### config.mk
export PLATFORM = asap7
export DESIGN_NAME = health_controller
export DESIGN_NICKNAME = d
export VERILOG_FILES = /design/src/rtl/space_shooter_pkg.sv /design/src/rtl/frame_timer.sv /design/src/rtl/health_controller.sv
export SDC_FILE = /design/constraint.sdc
export NUM_CORES = 1
export LEC_CHECK = 0
export BUFFER_PORTS_ARGS = -buffer_cell BUFx3_ASAP7_75t_R
export CORE_UTILIZATION = 55
export CORNER = TC
export CTS_CLUSTER_SIZE = 10
export DETAILED_ROUTE_END_ITERATION = 10
export PLACE_DENSITY = 0.76
export SLEW_MARGIN = 20
export SYNTH_ARGS = -nofsm -noshare
export SYNTH_HDL_FRONTEND = slang
export SYNTH_HIERARCHICAL = 1
export SYNTH_MINIMUM_KEEP_SIZE = 0
export SYNTH_SLANG_ARGS = --single-unit
### constraint.sdc
# times in ps, capacitances in fF
create_clock -name clk -period 550 [get_ports clk]
set_input_delay 27.5 -clock clk [delete_from_list [all_inputs] [get_ports clk]]
set_output_delay 27.5 -clock clk [all_outputs]
set_load 1 [all_outputs]
### src/rtl/space_shooter_pkg.sv
// Shared types and widths for the space shooter game logic.
// Health is 4 bits wide; frame counters are 8 bits wide.
package space_shooter_pkg;

    localparam int HEALTH_W    = 4;
    localparam int FRAME_CNT_W = 8;

    localparam logic [1:0] ST_ALIVE = 2'd0;
    localparam logic [1:0] ST_HIT   = 2'd1;
    localparam logic [1:0] ST_DEAD  = 2'd2;

    typedef enum logic [1:0] {
        STATE_ALIVE = ST_ALIVE,
        STATE_HIT   = ST_HIT,
        STATE_DEAD  = ST_DEAD
    } state_t;

    // Sums are formed one bit wider than health so that they cannot wrap
    // before the ceiling is applied.
    function automatic logic [HEALTH_W-1:0] clamp_health(
        input logic [HEALTH_W:0]   value,
        input logic [HEALTH_W-1:0] ceiling
    );
        return (value > {1'b0, ceiling}) ? ceiling : value[HEALTH_W-1:0];
    endfunction

endpackage

### src/rtl/frame_timer.sv
// Frame counter that advances on frame ticks and wraps to zero after 'last'.
// 'terminal' is high in the advancing cycle in which the count equals 'last'.
module frame_timer
    import space_shooter_pkg::*;
(
    input  logic                   clk,
    input  logic                   rst,
    input  logic                   clear,
    input  logic                   advance,
    input  logic [FRAME_CNT_W-1:0] last,
    output logic [FRAME_CNT_W-1:0] count,
    output logic                   terminal
);

    assign terminal = advance && (count == last);

    always_ff @(posedge clk or posedge rst) begin
        if (rst) begin
            count <= '0;
        end else if (clear || terminal) begin
            count <= '0;
        end else if (advance) begin
            count <= count + FRAME_CNT_W'(1);
        end
    end

endmodule

### src/rtl/health_controller.sv
// Player health state machine: damage, heal, a post-hit flash/invulnerability
// window, optional per-frame regeneration and a dead/restart sequence.
module health_controller
    import space_shooter_pkg::*;
#(
    parameter int MAX_HEALTH       = 15,
    parameter int HIT_FLASH_FRAMES = 8,
    parameter int INVULN_FRAMES    = 30,
    parameter int REGEN_FRAMES     = 0
) (
    input  logic                clk,
    input  logic                rst,
    input  logic                frame_tick,
    input  logic                damage_req,
    input  logic [HEALTH_W-1:0] damage_amt,
    input  logic                heal_req,
    input  logic [HEALTH_W-1:0] heal_amt,
    input  logic                restart,
    output logic [HEALTH_W-1:0] health,
    output logic                hit,
    output logic                invulnerable,
    output logic                dead
);

    localparam logic [HEALTH_W-1:0]    MAX_H      = HEALTH_W'(MAX_HEALTH);
    localparam logic [FRAME_CNT_W-1:0] INV_LAST   = FRAME_CNT_W'(INVULN_FRAMES - 1);
    localparam logic [FRAME_CNT_W-1:0] REGEN_LAST =
        (REGEN_FRAMES == 0) ? '0 : FRAME_CNT_W'(REGEN_FRAMES - 1);
    localparam logic [FRAME_CNT_W:0]   FLASH_LIM  = (FRAME_CNT_W + 1)'(HIT_FLASH_FRAMES);

    state_t                 state;
    state_t                 state_next;
    logic [HEALTH_W-1:0]    health_next;
    logic                   hit_next;
    logic [HEALTH_W:0]      heal_sum;
    logic [FRAME_CNT_W:0]   inv_cnt_next;

    logic [FRAME_CNT_W-1:0] inv_cnt;
    logic [FRAME_CNT_W-1:0] regen_cnt_unused;
    logic                   inv_term;
    logic                   regen_term;

    logic damage_ok;
    logic heal_ok;
    logic regen_inc;

    // Accepted-event qualifiers, in priority order restart > damage > heal > tick.
    assign damage_ok = !restart && (state == STATE_ALIVE) && damage_req && (damage_amt != '0);
    assign heal_ok   = !restart && !damage_ok && heal_req && (state != STATE_DEAD);
    assign regen_inc = !restart && !damage_ok && regen_term;

    frame_timer u_inv_timer (
        .clk      (clk),
        .rst      (rst),
        .clear    (restart || (state != STATE_HIT)),
        .advance  (frame_tick && (state == STATE_HIT)),
        .last     (INV_LAST),
        .count    (inv_cnt),
        .terminal (inv_term)
    );

    // Regen progress is held at zero outside ALIVE and discarded by a hit.
    frame_timer u_regen_timer (
        .clk      (clk),
        .rst      (rst),
        .clear    (restart || damage_ok || (state != STATE_ALIVE)),
        .advance  ((REGEN_FRAMES != 0) && frame_tick && (state == STATE_ALIVE)),
        .last     (REGEN_LAST),
        .count    (regen_cnt_unused),
        .terminal (regen_term)
    );

    always_comb begin
        state_next   = state;
        health_next  = health;
        heal_sum     = {1'b0, health}
                     + (heal_ok ? {1'b0, heal_amt} : '0)
                     + {{HEALTH_W{1'b0}}, regen_inc};
        if (restart) begin
            state_next  = STATE_ALIVE;
            health_next = MAX_H;
        end else if (damage_ok) begin
            if (damage_amt >= health) begin
                state_next  = STATE_DEAD;
                health_next = '0;
            end else begin
                state_next  = STATE_HIT;
                health_next = health - damage_amt;
            end
        end else begin
            // In DEAD no heal or regen is qualified, so the sum stays at zero.
            health_next = clamp_health(heal_sum, MAX_H);
            if ((state == STATE_HIT) && inv_term) begin
                state_next = STATE_ALIVE;
            end
        end

        // Window position the HIT state will hold after this edge; a fresh hit starts at 0.
        inv_cnt_next = '0;
        if ((state == STATE_HIT) && (state_next == STATE_HIT)) begin
            inv_cnt_next = {1'b0, inv_cnt} + {{FRAME_CNT_W{1'b0}}, frame_tick};
        end
        hit_next = (state_next == STATE_HIT) && (inv_cnt_next < FLASH_LIM);
    end

    always_ff @(posedge clk or posedge rst) begin
        if (rst) begin
            state        <= STATE_ALIVE;
            health       <= MAX_H;
            hit          <= 1'b0;
            invulnerable <= 1'b0;
            dead         <= 1'b0;
        end else begin
            state        <= state_next;
            health       <= health_next;
            hit          <= hit_next;
            invulnerable <= (state_next == STATE_HIT);
            dead         <= (state_next == STATE_DEAD);
        end
    end

endmodule

; Yosys cells after proc, flatten, opt, wreduce, memory -nomap -nowiden
; Index checks and enable logic that the tools add are counted.
[op_classes]
addsub = 4
magnitude_cmp = 3
reduce_logical = 18
eq_ne = 6
muxes = 12
[ops]
columns = cell, count
row1 = $mux W4, 5
row2 = $mux W8, 2
row3 = $logic_and A1 B1 Y1, 11
row4 = $add A8 B1 Y9, 1
row5 = $lt A9 B4 Y1 const B, 1
row6 = $mux W9, 1
row7 = $add A8 B1 Y8 const B, 1
row8 = $eq A8 B5 Y1 const B, 1
row9 = $mux W2, 4
row10 = $add A4 B4 Y5, 1
row11 = $gt A5 B4 Y1 const B, 1
row12 = $eq A2 B1 Y1 const B, 2
row13 = $ge A4 B4 Y1, 1
row14 = $reduce_bool A4 Y1, 1
row15 = $sub A4 B4 Y4, 1
row16 = $eq A2 B2 Y1 const B, 1
row17 = $logic_not A1 Y1, 2
row18 = $logic_not A2 Y1, 1
row19 = $logic_or A1 B1 Y1, 2
row20 = $ne A2 B1 Y1 const B, 1
row21 = $ne A2 B2 Y1 const B, 1
row22 = $reduce_bool A2 Y1, 1
[totals]
out_inout_bits = 7
register_bits = 17
inputBits = 14

; Longest topological paths before layout
; Gate-level depths: netlist of the first run.
[depth]
word_depth = 14
mapped_depth = 14
mapped_depth_nobuf = 13

; Cells and area by module
; The synthesis of the first run kept the hierarchy.
[modules_own_cells]
columns = module, instances, cells_each, area_per_inst_um2
row1 = frame_timer, 2, 60, 8.704
row2 = health_controller, 1, 101, 12.976

; Least setup slack after synthesis of the first run
; Ideal clock, no wire load.
[synth_timing]
kind = reg-to-reg
start = register state[1]
end = register health[2]
path_stages_with_launch = 12
path_buffers = 0
path_slack_ps = 113.2
t_required_ps = 523.5
setup_time_ps = 26.5
t_arrival_ps = 410.3
path_cell_list = DFFASRHQNx1 > AND2x2 > AO31x2 > NOR2x1 > NAND2x1 > FAx1 > FAx1 > OR3x1 > OA31x2 > OAI21x1 > AOI211x1 > OAI21x1
[synth_via]
elab_chain_len = 14
word_cells_on_any_way = 15
classes_between = add/sub: 1 / order compare: 1 / eq/ne: 1 / mux: 4 / reduce/logical: 8
[synth_rtl]
columns = element, line_no
row1 = from (decl), health_controller.sv:31  ; state_t state;
row2 = from (signal assigned), health_controller.sv:114  ; state <= state_next;
row3 = $logic_not A2 Y1, health_controller.sv:48  ; assign damage_ok = !restart && (state == STATE_ALIVE) && damage_req && (damage_amt != '0);
row4 = $logic_and A1 B1 Y1 (3 in series), health_controller.sv:48
row5 = $logic_not A1 Y1, n/a
row6 = $logic_and A1 B1 Y1, n/a
row7 = $logic_and A1 B1 Y1 (2 in series), health_controller.sv:49  ; assign heal_ok = !restart && !damage_ok && heal_req && (state != STATE_DEAD);
row8 = $mux W4, health_controller.sv:77  ; + (heal_ok ? {1'b0, heal_amt} : '0)
row9 = $add A4 B4 Y5, health_controller.sv:77
row10 = $gt A5 B4 Y1, space_shooter_pkg.sv:24  ; return (value > {1'b0, ceiling}) ? ceiling : value[HEALTH_W-1:0];
row11 = $mux W4, space_shooter_pkg.sv:24
row12 = $mux W4 (*), health_controller.sv:82  ; end else if (damage_ok) begin
row13 = $mux W4 (*), health_controller.sv:79  ; if (restart) begin
row14 = via health_next[2], health_controller.sv:33  ; logic [HEALTH_W-1:0] health_next;
row15 = to (signal assigned), health_controller.sv:115  ; health <= health_next;
row16 = to (decl), health_controller.sv:19  ; output logic [HEALTH_W-1:0] health,
; Mark *: on every way through the listed nets, which the timed path passes. The rest lies on a longest branch.
; A chain may end at the register's enable or synchronous reset.

; Worst setup path in the final report of the first run
; Same ends and word-level chain as after synthesis.

==> results of run 1 <==
## report_power, final
group,internal [mW],switching (mW),leakage (nW)
registers,0.0367,0.00413,3.80
clock network,0.00746,0.0155,0.273
logic,0.0237,0.0248,20.9
total,0.0678,0.0445,24.9
## stage by stage
| stage | cells | hold WS (ps) | worst slack, ps |
|---|---|---|---|
| after detailed placement | 330 | 46.1 | 86.2 |
| after global routing | 336 | 0.679 | 67.5 |
| final | 336 | 1.48 | 87.4 |
| after floorplan | 261 | 23.1 | 113 |
| after global placement | 330 | 45.8 | 98.3 |
| after CTS | 336 | 1.15 | 88.0 |
## cells in the final DEF (no fill, tap or decap), types with 4 or more instances in the layout
cell type and count:
AND2x2 7, AND2x4 6, AND3x1 4, AND3x2 8
AO21x1 10, BUFx2 6, BUFx3 20, DFFASRHQNx1 25
FAx1 5, INVx1 40, NAND2x1 9, NOR2x1 4
OA21x2 4, OA31x2 6, OAI21x1 7, OR3x1 10
OR4x1 8, OR5x1 6, TIEHIx1 29, TIELOx1 18
XNOR2x1 6, XNOR2x2 19
## worst max-delay path, delay by kind of cell (launching register included)
kind | cells | cell delay [ps]
AO/OA/AOI/OAI | 5 | 117
flip-flops | 1 | 87
AND/OR/NAND/NOR | 4 | 126
adder cells (fa/ha/maj) | 2 | 116
## area by class of cell
cell class	count	area [µm²]	share of cell area
sequential	25	9.48	0.269
clock buffer	4	0.292	0.00828
tie	47	2.06	0.0584
inverter	40	1.75	0.0497
multi-input combinational	144	18.2	0.516
timing repair buffer	22	1.90	0.0538
tap	54	1.57	0.0447
## timing repair
| action | in CTS | in global routing |
|---|---|---|
| hold buffers | 2 | 0 |
| setup buffers | 0 | 0 |
| hold endpoints to repair | 24 | 0 |
## per-layer routing
metal	share of wire	vias up
M4	0.072	15
M3	0.50	91
M7	0	-
M6	0	0
M5	0.020	0
M1	-	784
M2	0.41	1079
## worst paths after layout
kind / start / to / slack (ps)
max in group asynchronous: rst / health[1]$_DFF_PP1_ / 492
max: state[1]$_DFF_PP0_ / health[2]$_DFF_PP1_ / 87
max reg2reg: state[1]$_DFF_PP0_ / health[2]$_DFF_PP1_ / 87
min: rst / u_regen_timer/count[3]$_DFFE_PP0P_ / 1
min reg2reg: u_regen_timer/count[6]$_DFFE_PP0P_ / u_regen_timer/count[6]$_DFFE_PP0P_ / 76
min in group clk: restart / state[0]$_DFF_PP0_ / 9
## registers in the layout, summed over array words and instances, names as in the netlist
register and flops:
u_inv_timer/count 8, u_regen_timer/count 8, health 4, state 2, dead 1, hit 1, invulnerable 1
==> results.toml, run 1 <==
[routing]
wl_per_cell_um = 1.37
num_vias = 1969
drt_wl_total_um = 459
vias_per_cell = 5.86
wl_m3_um = 228
drc_errors = 0
m4_length_um = 33
dr.pass1.iters = 4
drt_iter0_markers = 53
drtAntennaViolNets = 0
drt-m2-wl_um = 188

[sta]
period_needed_ps = 463
fin_crit_sh = 0.841
finalHoldViolations = 0
worst_pin_slew_ps = 102
rsz0062_at_grt = "no"
setup_viol = 0
drv_slew = 0
fmax_mhz = 2160
tns_ps = 0
max_slew_margin = 0.680
clock_skew_ps = 4.23

[global_route]
gr-total-overflow = 0
grtUsagem4 = 0.0205
grtUsagem2 = 0.167
grt_max_degree = 14
grt_pass1_vias = 1948
grt_util_m3 = 0.141
top_usage_layer = "M2"
grt_first_pass_wirelength_um = 823
grtUsageTotal = 0.0706

[logic_synthesis]
syn_inst = 218
syn_area_um2 = 30.3
syn_avg_cell_area_um2 = 0.139
yosysWarnings = 34

[min_path]
hp-class = "input port to asynchronous set/reset pin"

[cts]
cts.sinks = 25
cts_root_buffer = "BUFx2"
cts_tree = "built"
cts_resized = 0
cts_buffers = 3
htreeDepth = 1
path_clk_slew_ps = 41
clock_latency_ps = 49
clock_path_buffers = 2

[layout]
fill_cells = 327
drive_above_1_share = 0.333
synthToLayoutAreaGrowth_pct = 16.4
post-route-util = 0.658
diodes = 0
final_nets = 302
fin_area_um2 = 35.2

[worst_setup_path]
slowest_delay_ps = 87
end_kind = "register"
ff2ff_path_depth = 11
crit_type = "register to register"
crit_path_start_kind = "register"
cp.required_ps = 584
worstPathCellList = "AND2x2, AO31x2, NOR2x1, NAND2x1, FAx1, FAx1, OR3x1, OA31x2, OAI21x1, AOI211x1, OAI21x1"
worstPathArrival_ps = 497
crit_fanout = 7
slowest_stage = "DFFASRHQNx1"

[placement]
dpl-instance-area_um2 = 34.8
post-dp-hpwl_um = 393
port_buffers = 20
gp_congestion = 0.543

[power]
leakagePower_nw = 24.9
ir_drop_uv = 1180
total_power_mw = 0.112
p_per_area_nw_per_um2 = 3190

[floorplan]
start_util = 0.565
rows = 27
io_pins = 21
fp.dieH_um = 9.42
core_um2 = 53.5
dieArea_um2 = 88.7
die_width_um = 9.42

[run_status]
status = "completed"

[flow_run]
cap_violations = 0
Note: power is estimated with default switching activity, not from simulation.
==> run 2: changes to the inputs <==
Settings changed: PLACE_DENSITY 0.76 to 0.79.
Clock period 550 ps to 380 ps, I/O delays scaled along.
==> results.toml, run 2 (synthesis gave the netlist of run 1 again) <==
[floorplan]
start_util = 0.565
fp.dieH_um = 9.42
rows = 27
io_pins = 21
dieArea_um2 = 88.7
die_width_um = 9.42
core_um2 = 53.5

[layout]
diodes = 0
mostFrequentLayoutCells = "INVx1 (40), BUFx3 (30), TIEHIx1 (29), DFFASRHQNx1 (25), XNOR2x2 (19)"
reg_top3 = "u_inv_timer/count: 8 flops, u_regen_timer/count: 8 flops, health: 4 flops"
final_common_cell = "INVx1"
synthToLayoutAreaGrowth_pct = 20.0
final_cell_count_no_fill = 348
fill_cells = 322
drive_above_1_share = 0.364
final_nets = 314

[power]
total_power_mw = 0.169
sequentialPowerShare = 0.341
p_int_mw = 0.102
comb_power_share = 0.454
netSwitchingFraction = 0.396
p_sw_mw = 0.0668
ir_drop_uv = 1630
p_per_area_nw_per_um2 = 4640
leakagePower_nw = 26.7
clkPwrFrac = 0.204

[worst_setup_path]
cp_common_cell = "NAND2x1"
slowest_stage = "DFFASRHQNx1"
worstPathArrival_ps = 421
crit_buf_inv = 1
cp.depth = 11
ff2ff_path_depth = 11
crit_path_start_kind = "register"
crit_type = "register to register"
r2r_slack_ps = 8
crit_fanout = 3
end_kind = "register"
slowest_delay_ps = 72
cp.required_ps = 429
critPathTopFamily = "simple AND/OR/NAND/NOR gates"
worstPathCellList = "AND2x2, AO31x2, NOR2x2, NAND2x1, FAx1, BUFx3, NAND2x1, MAJx3, OA33x2, OR4x1, AO221x2"

[cts]
htreeDepth = 1
path_clk_slew_ps = 44
cts_tree = "built"
cts_resized = 0
clock_latency_ps = 51
cts_buffers = 3
clock_path_buffers = 2
cts_root_buffer = "BUFx2"
cts.sinks = 25

[sta]
period_needed_ps = 372
setup_viol = 0
hold_slack_ps = 3.06
fmax_mhz = 2690
finalHoldViolations = 0
drv_slew = 0
clock_skew_ps = 5.24
fin_crit_sh = 0.979
max_slew_margin = 0.719
rsz0062_at_grt = "yes"
worst_pin_slew_ps = 90.0

[routing]
drc_errors = 0
num_vias = 2053
dr.pass1.iters = 4
wl_per_cell_um = 1.40
drtAntennaViolNets = 0
vias_per_cell = 5.90
drt_wl_total_um = 488
drt_iter0_markers = 63

[min_path]
hp-class = "input port to register"
hold_depth = 3

[run_status]
status = "completed"

[global_route]
grt_max_degree = 14
grt_first_pass_wirelength_um = 827
grt_pass1_vias = 1869
grtUsageTotal = 0.0725
gr-total-overflow = 0

[flow_run]
cap_violations = 0

[placement]
port_buffers = 20
post-dp-hpwl_um = 417
placed_cells_incl_taps = 339
gp_congestion = 0.541
## run 2: cell types whose count changed in the layout (fill, tap and decap cells not counted), sizes merged
cell / before / now
BUF: 26 / 38
## run 2: final timing paths
check,endpoint,start
max in group asynchronous,health[0]$_DFF_PP1_,rst
worst min register to register,u_regen_timer/count[6]$_DFFE_PP0P_,u_regen_timer/count[6]$_DFFE_PP0P_
worst max register to register,health[3]$_DFF_PP1_,state[0]$_DFF_PP0_
worst max-delay path,health[3]$_DFF_PP1_,state[0]$_DFF_PP0_
min in group asynchronous,u_regen_timer/count[4]$_DFFE_PP0P_,rst
worst min-delay path,health[1]$_DFF_PP1_,restart
## run 2: repair_timing
item / 4_1_cts / 5_1_grt
setup endpoints to repair: 0 / 4
hold buffers: 4 / 0
setup buffers: 0 / 1
endpoints found under the hold margin: 31 / 0
## run 2: layout make-up
class                           count  area, µm²  share of cell area
Timing Repair Buffer               34       2.92              0.0803
Tie cell                           47       2.06              0.0566
Inverter                           40       1.75              0.0482
Sequential cell                    25       9.48               0.261
Tap cell                           54       1.57              0.0434
Clock buffer                        4      0.292             0.00803
Multi-Input combinational cell    144       18.2               0.502
## run 2: power by group through the flow
stage,combinational (mW),sequential [mW],clock [mW]
floorplan,0.0615,0.0584,0
global placement,0.0753,0.0596,0
detailed placement,0.0757,0.0596,0
CTS,0.0765,0.0576,0.0344
global route,0.0803,0.0579,0.0366
finish,0.0766,0.0576,0.0344
## run 2: tightest hold or removal path, stage by stage
cell and delay [ps]:
BUFx2 15, BUFx3 22, AO21x1 20
## run 2: routing by layer
layer / wire (µm) / track usage / vias to the layer above / part of all wire
M1: - / - / 809 / -
M2: 177 / 0.164 / 1126 / 0.36
M3: 254 / 0.149 / 103 / 0.52
M4: 46 / 0.0233 / 15 / 0.094
M5: 11 / 0.0141 / 0 / 0.023
M6: 0 / 0 / 0 / 0
M7: 0 / 0 / - / 0
## run 2: per-stage QoR
step	TNS, ps	worst slack, ps	utilization	instance area [µm²]
final	0	7.83	0.678	36.3
after global routing	-4.10	-4.10	0.678	36.3
after CTS	0	2.22	0.676	36.2
after detailed placement	0	7.12	0.666	35.6
after global placement	0	11.5	0.666	35.6
after floorplan	-150	-42.7	-	32.2
==> run 3: changes to the inputs <==
Settings changed: GPL_TIMING_DRIVEN set to 0.
==> results.toml, run 3 (synthesis gave the netlist of run 1 again) <==
[sta]
period_needed_ps = 401
setup_ws_ps = -20.6
rsz0062_at_grt = "yes"
clock_skew_ps = 4.84
setup_viol = 4
fin_crit_sh = 1.05
max_slew_margin = 0.739
drv_slew = 0
finalHoldViolations = 0
fmax_mhz = 2500
hold_slack_ps = 8.12
worst_pin_slew_ps = 83.6

[cts]
cts.sinks = 25
path_clk_slew_ps = 43
cts_buffers = 3
clock_latency_ps = 50
clock_path_buffers = 2
htreeDepth = 1
cts_root_buffer = "BUFx2"
cts_tree = "built"

[layout]
final_nets = 319
final_cell_count_no_fill = 353
diodes = 0
drive_above_1_share = 0.381
fill_cells = 299
mostFrequentLayoutCells = "INVx1 (39), BUFx3 (30), TIEHIx1 (29), DFFASRHQNx1 (25), XNOR2x2 (19)"
reg_top3 = "u_inv_timer/count: 8 flops, u_regen_timer/count: 8 flops, health: 4 flops"
post-route-util = 0.694
synthToLayoutAreaGrowth_pct = 22.8
final_common_cell = "INVx1"
fin_area_um2 = 37.2

[routing]
dr.pass1.iters = 3
wl_per_cell_um = 1.44
drt-m2-wl_um = 182
m4_length_um = 49
drtAntennaViolNets = 0
num_vias = 2086
drt_wl_total_um = 509
vias_per_cell = 5.91
drc_errors = 0
wl_m3_um = 273
drt_iter0_markers = 31

[worst_setup_path]
crit_fanout = 4
cp.required_ps = 432
end_kind = "register"
ff2ff_path_depth = 11
r2r-end = "health[3]$_DFF_PP1_"
crit_path_start_kind = "register"
worstReg2RegStart = "state[0]$_DFF_PP0_"
r2r_slack_ps = -21
crit_type = "register to register"
worstPathArrival_ps = 453

[floorplan]
io_pins = 21
core_um2 = 53.5
dieArea_um2 = 88.7
rows = 27
fp.dieH_um = 9.42
start_util = 0.565
die_width_um = 9.42

[min_path]
hold_depth = 3
hp-class = "input port to register"
hold_end = "health[3]$_DFF_PP1_"
min_from = "damage_amt[3]"

[global_route]
gr-total-overflow = 0
grtUsageTotal = 0.0736
grt_pass1_vias = 2003
grt_first_pass_wirelength_um = 851
grt_max_degree = 15

[power]
ir_drop_uv = 1580
leakagePower_nw = 28.4
total_power_mw = 0.180
p_per_area_nw_per_um2 = 4830

[flow_run]
cap_violations = 0

[placement]
gp_congestion = 0.540
port_buffers = 19
post-dp-hpwl_um = 394
dpl-instance-area_um2 = 35.4
placed_cells_incl_taps = 334

[run_status]
status = "finished, violations left"
violations = "setup timing"
[run 3: timing repair]
action                                  4_1_cts  5_1_grt
endpoints found under the setup margin        4        4
endpoints found under the hold margin        33        0
setup buffers                                10        0
gates resized for setup                       2        0
pin swaps                                    13        7
hold buffers                                  5        0
[run 3: how the worst max path moves through the flow]
stage	end	slack, ps	start	depth (start not counted)
finish	health[3]$_DFF_PP1_	-21	state[0]$_DFF_PP0_	11
global route	health[2]$_DFF_PP1_	-25	state[0]$_DFF_PP0_	11
CTS	health[2]$_DFF_PP1_	-6	state[0]$_DFF_PP0_	11
detailed placement	health[2]$_DFF_PP1_	-78	state[1]$_DFF_PP0_	11
global placement	health[2]$_DFF_PP1_	-74	state[1]$_DFF_PP0_	11
floorplan	health[2]$_DFF_PP1_	-43	state[1]$_DFF_PP0_	11
[run 3: cell type report]
class                   instances  area, µm²  share of cell area
multi-input cells             144       18.3               0.492
flip-flops and latches         25       9.48               0.255
repair buffers                 34       2.90              0.0781
tie cells                      47       2.06              0.0553
inverters                      40       1.76              0.0475
well taps                      54       1.57              0.0424
plain buffers                   5      0.671              0.0180
clock buffers                   4      0.423              0.0114
[run 3: where the power goes]
part,total (mW),switching (mW),internal (mW)
logic,0.0798,0.0402,0.0396
registers,0.0570,0.00397,0.0531
clock network,0.0427,0.0235,0.0192
[run 3: stage by stage]
stage / worst slack (ps) / TNS [ps]
finish: -20.6 / -59.5
floorplan: -42.7 / -150
global route: -25.5 / -96.9
global placement: -74.4 / -271
CTS: -6.46 / -21.4
detailed placement: -78.3 / -285
[run 3: routing by layer]
metal  share of wire  track usage
M2              0.36        0.164
M3              0.54        0.160
M4             0.096       0.0191
M5            0.0079       0.0102
M6                 0            0
M7                 0            0
[run 3: critical path, cell delays in order, from the launching register on]
cell and delay, ps:
DFFASRHQNx1 83, AND2x2 36, AO31x2 27, NOR2x2 15
NAND2x2 12, FAx1 38, BUFx3 32, NAND2x1 10
MAJx3 31, OA33x2 43, OR4x1 39, AO221x2 34
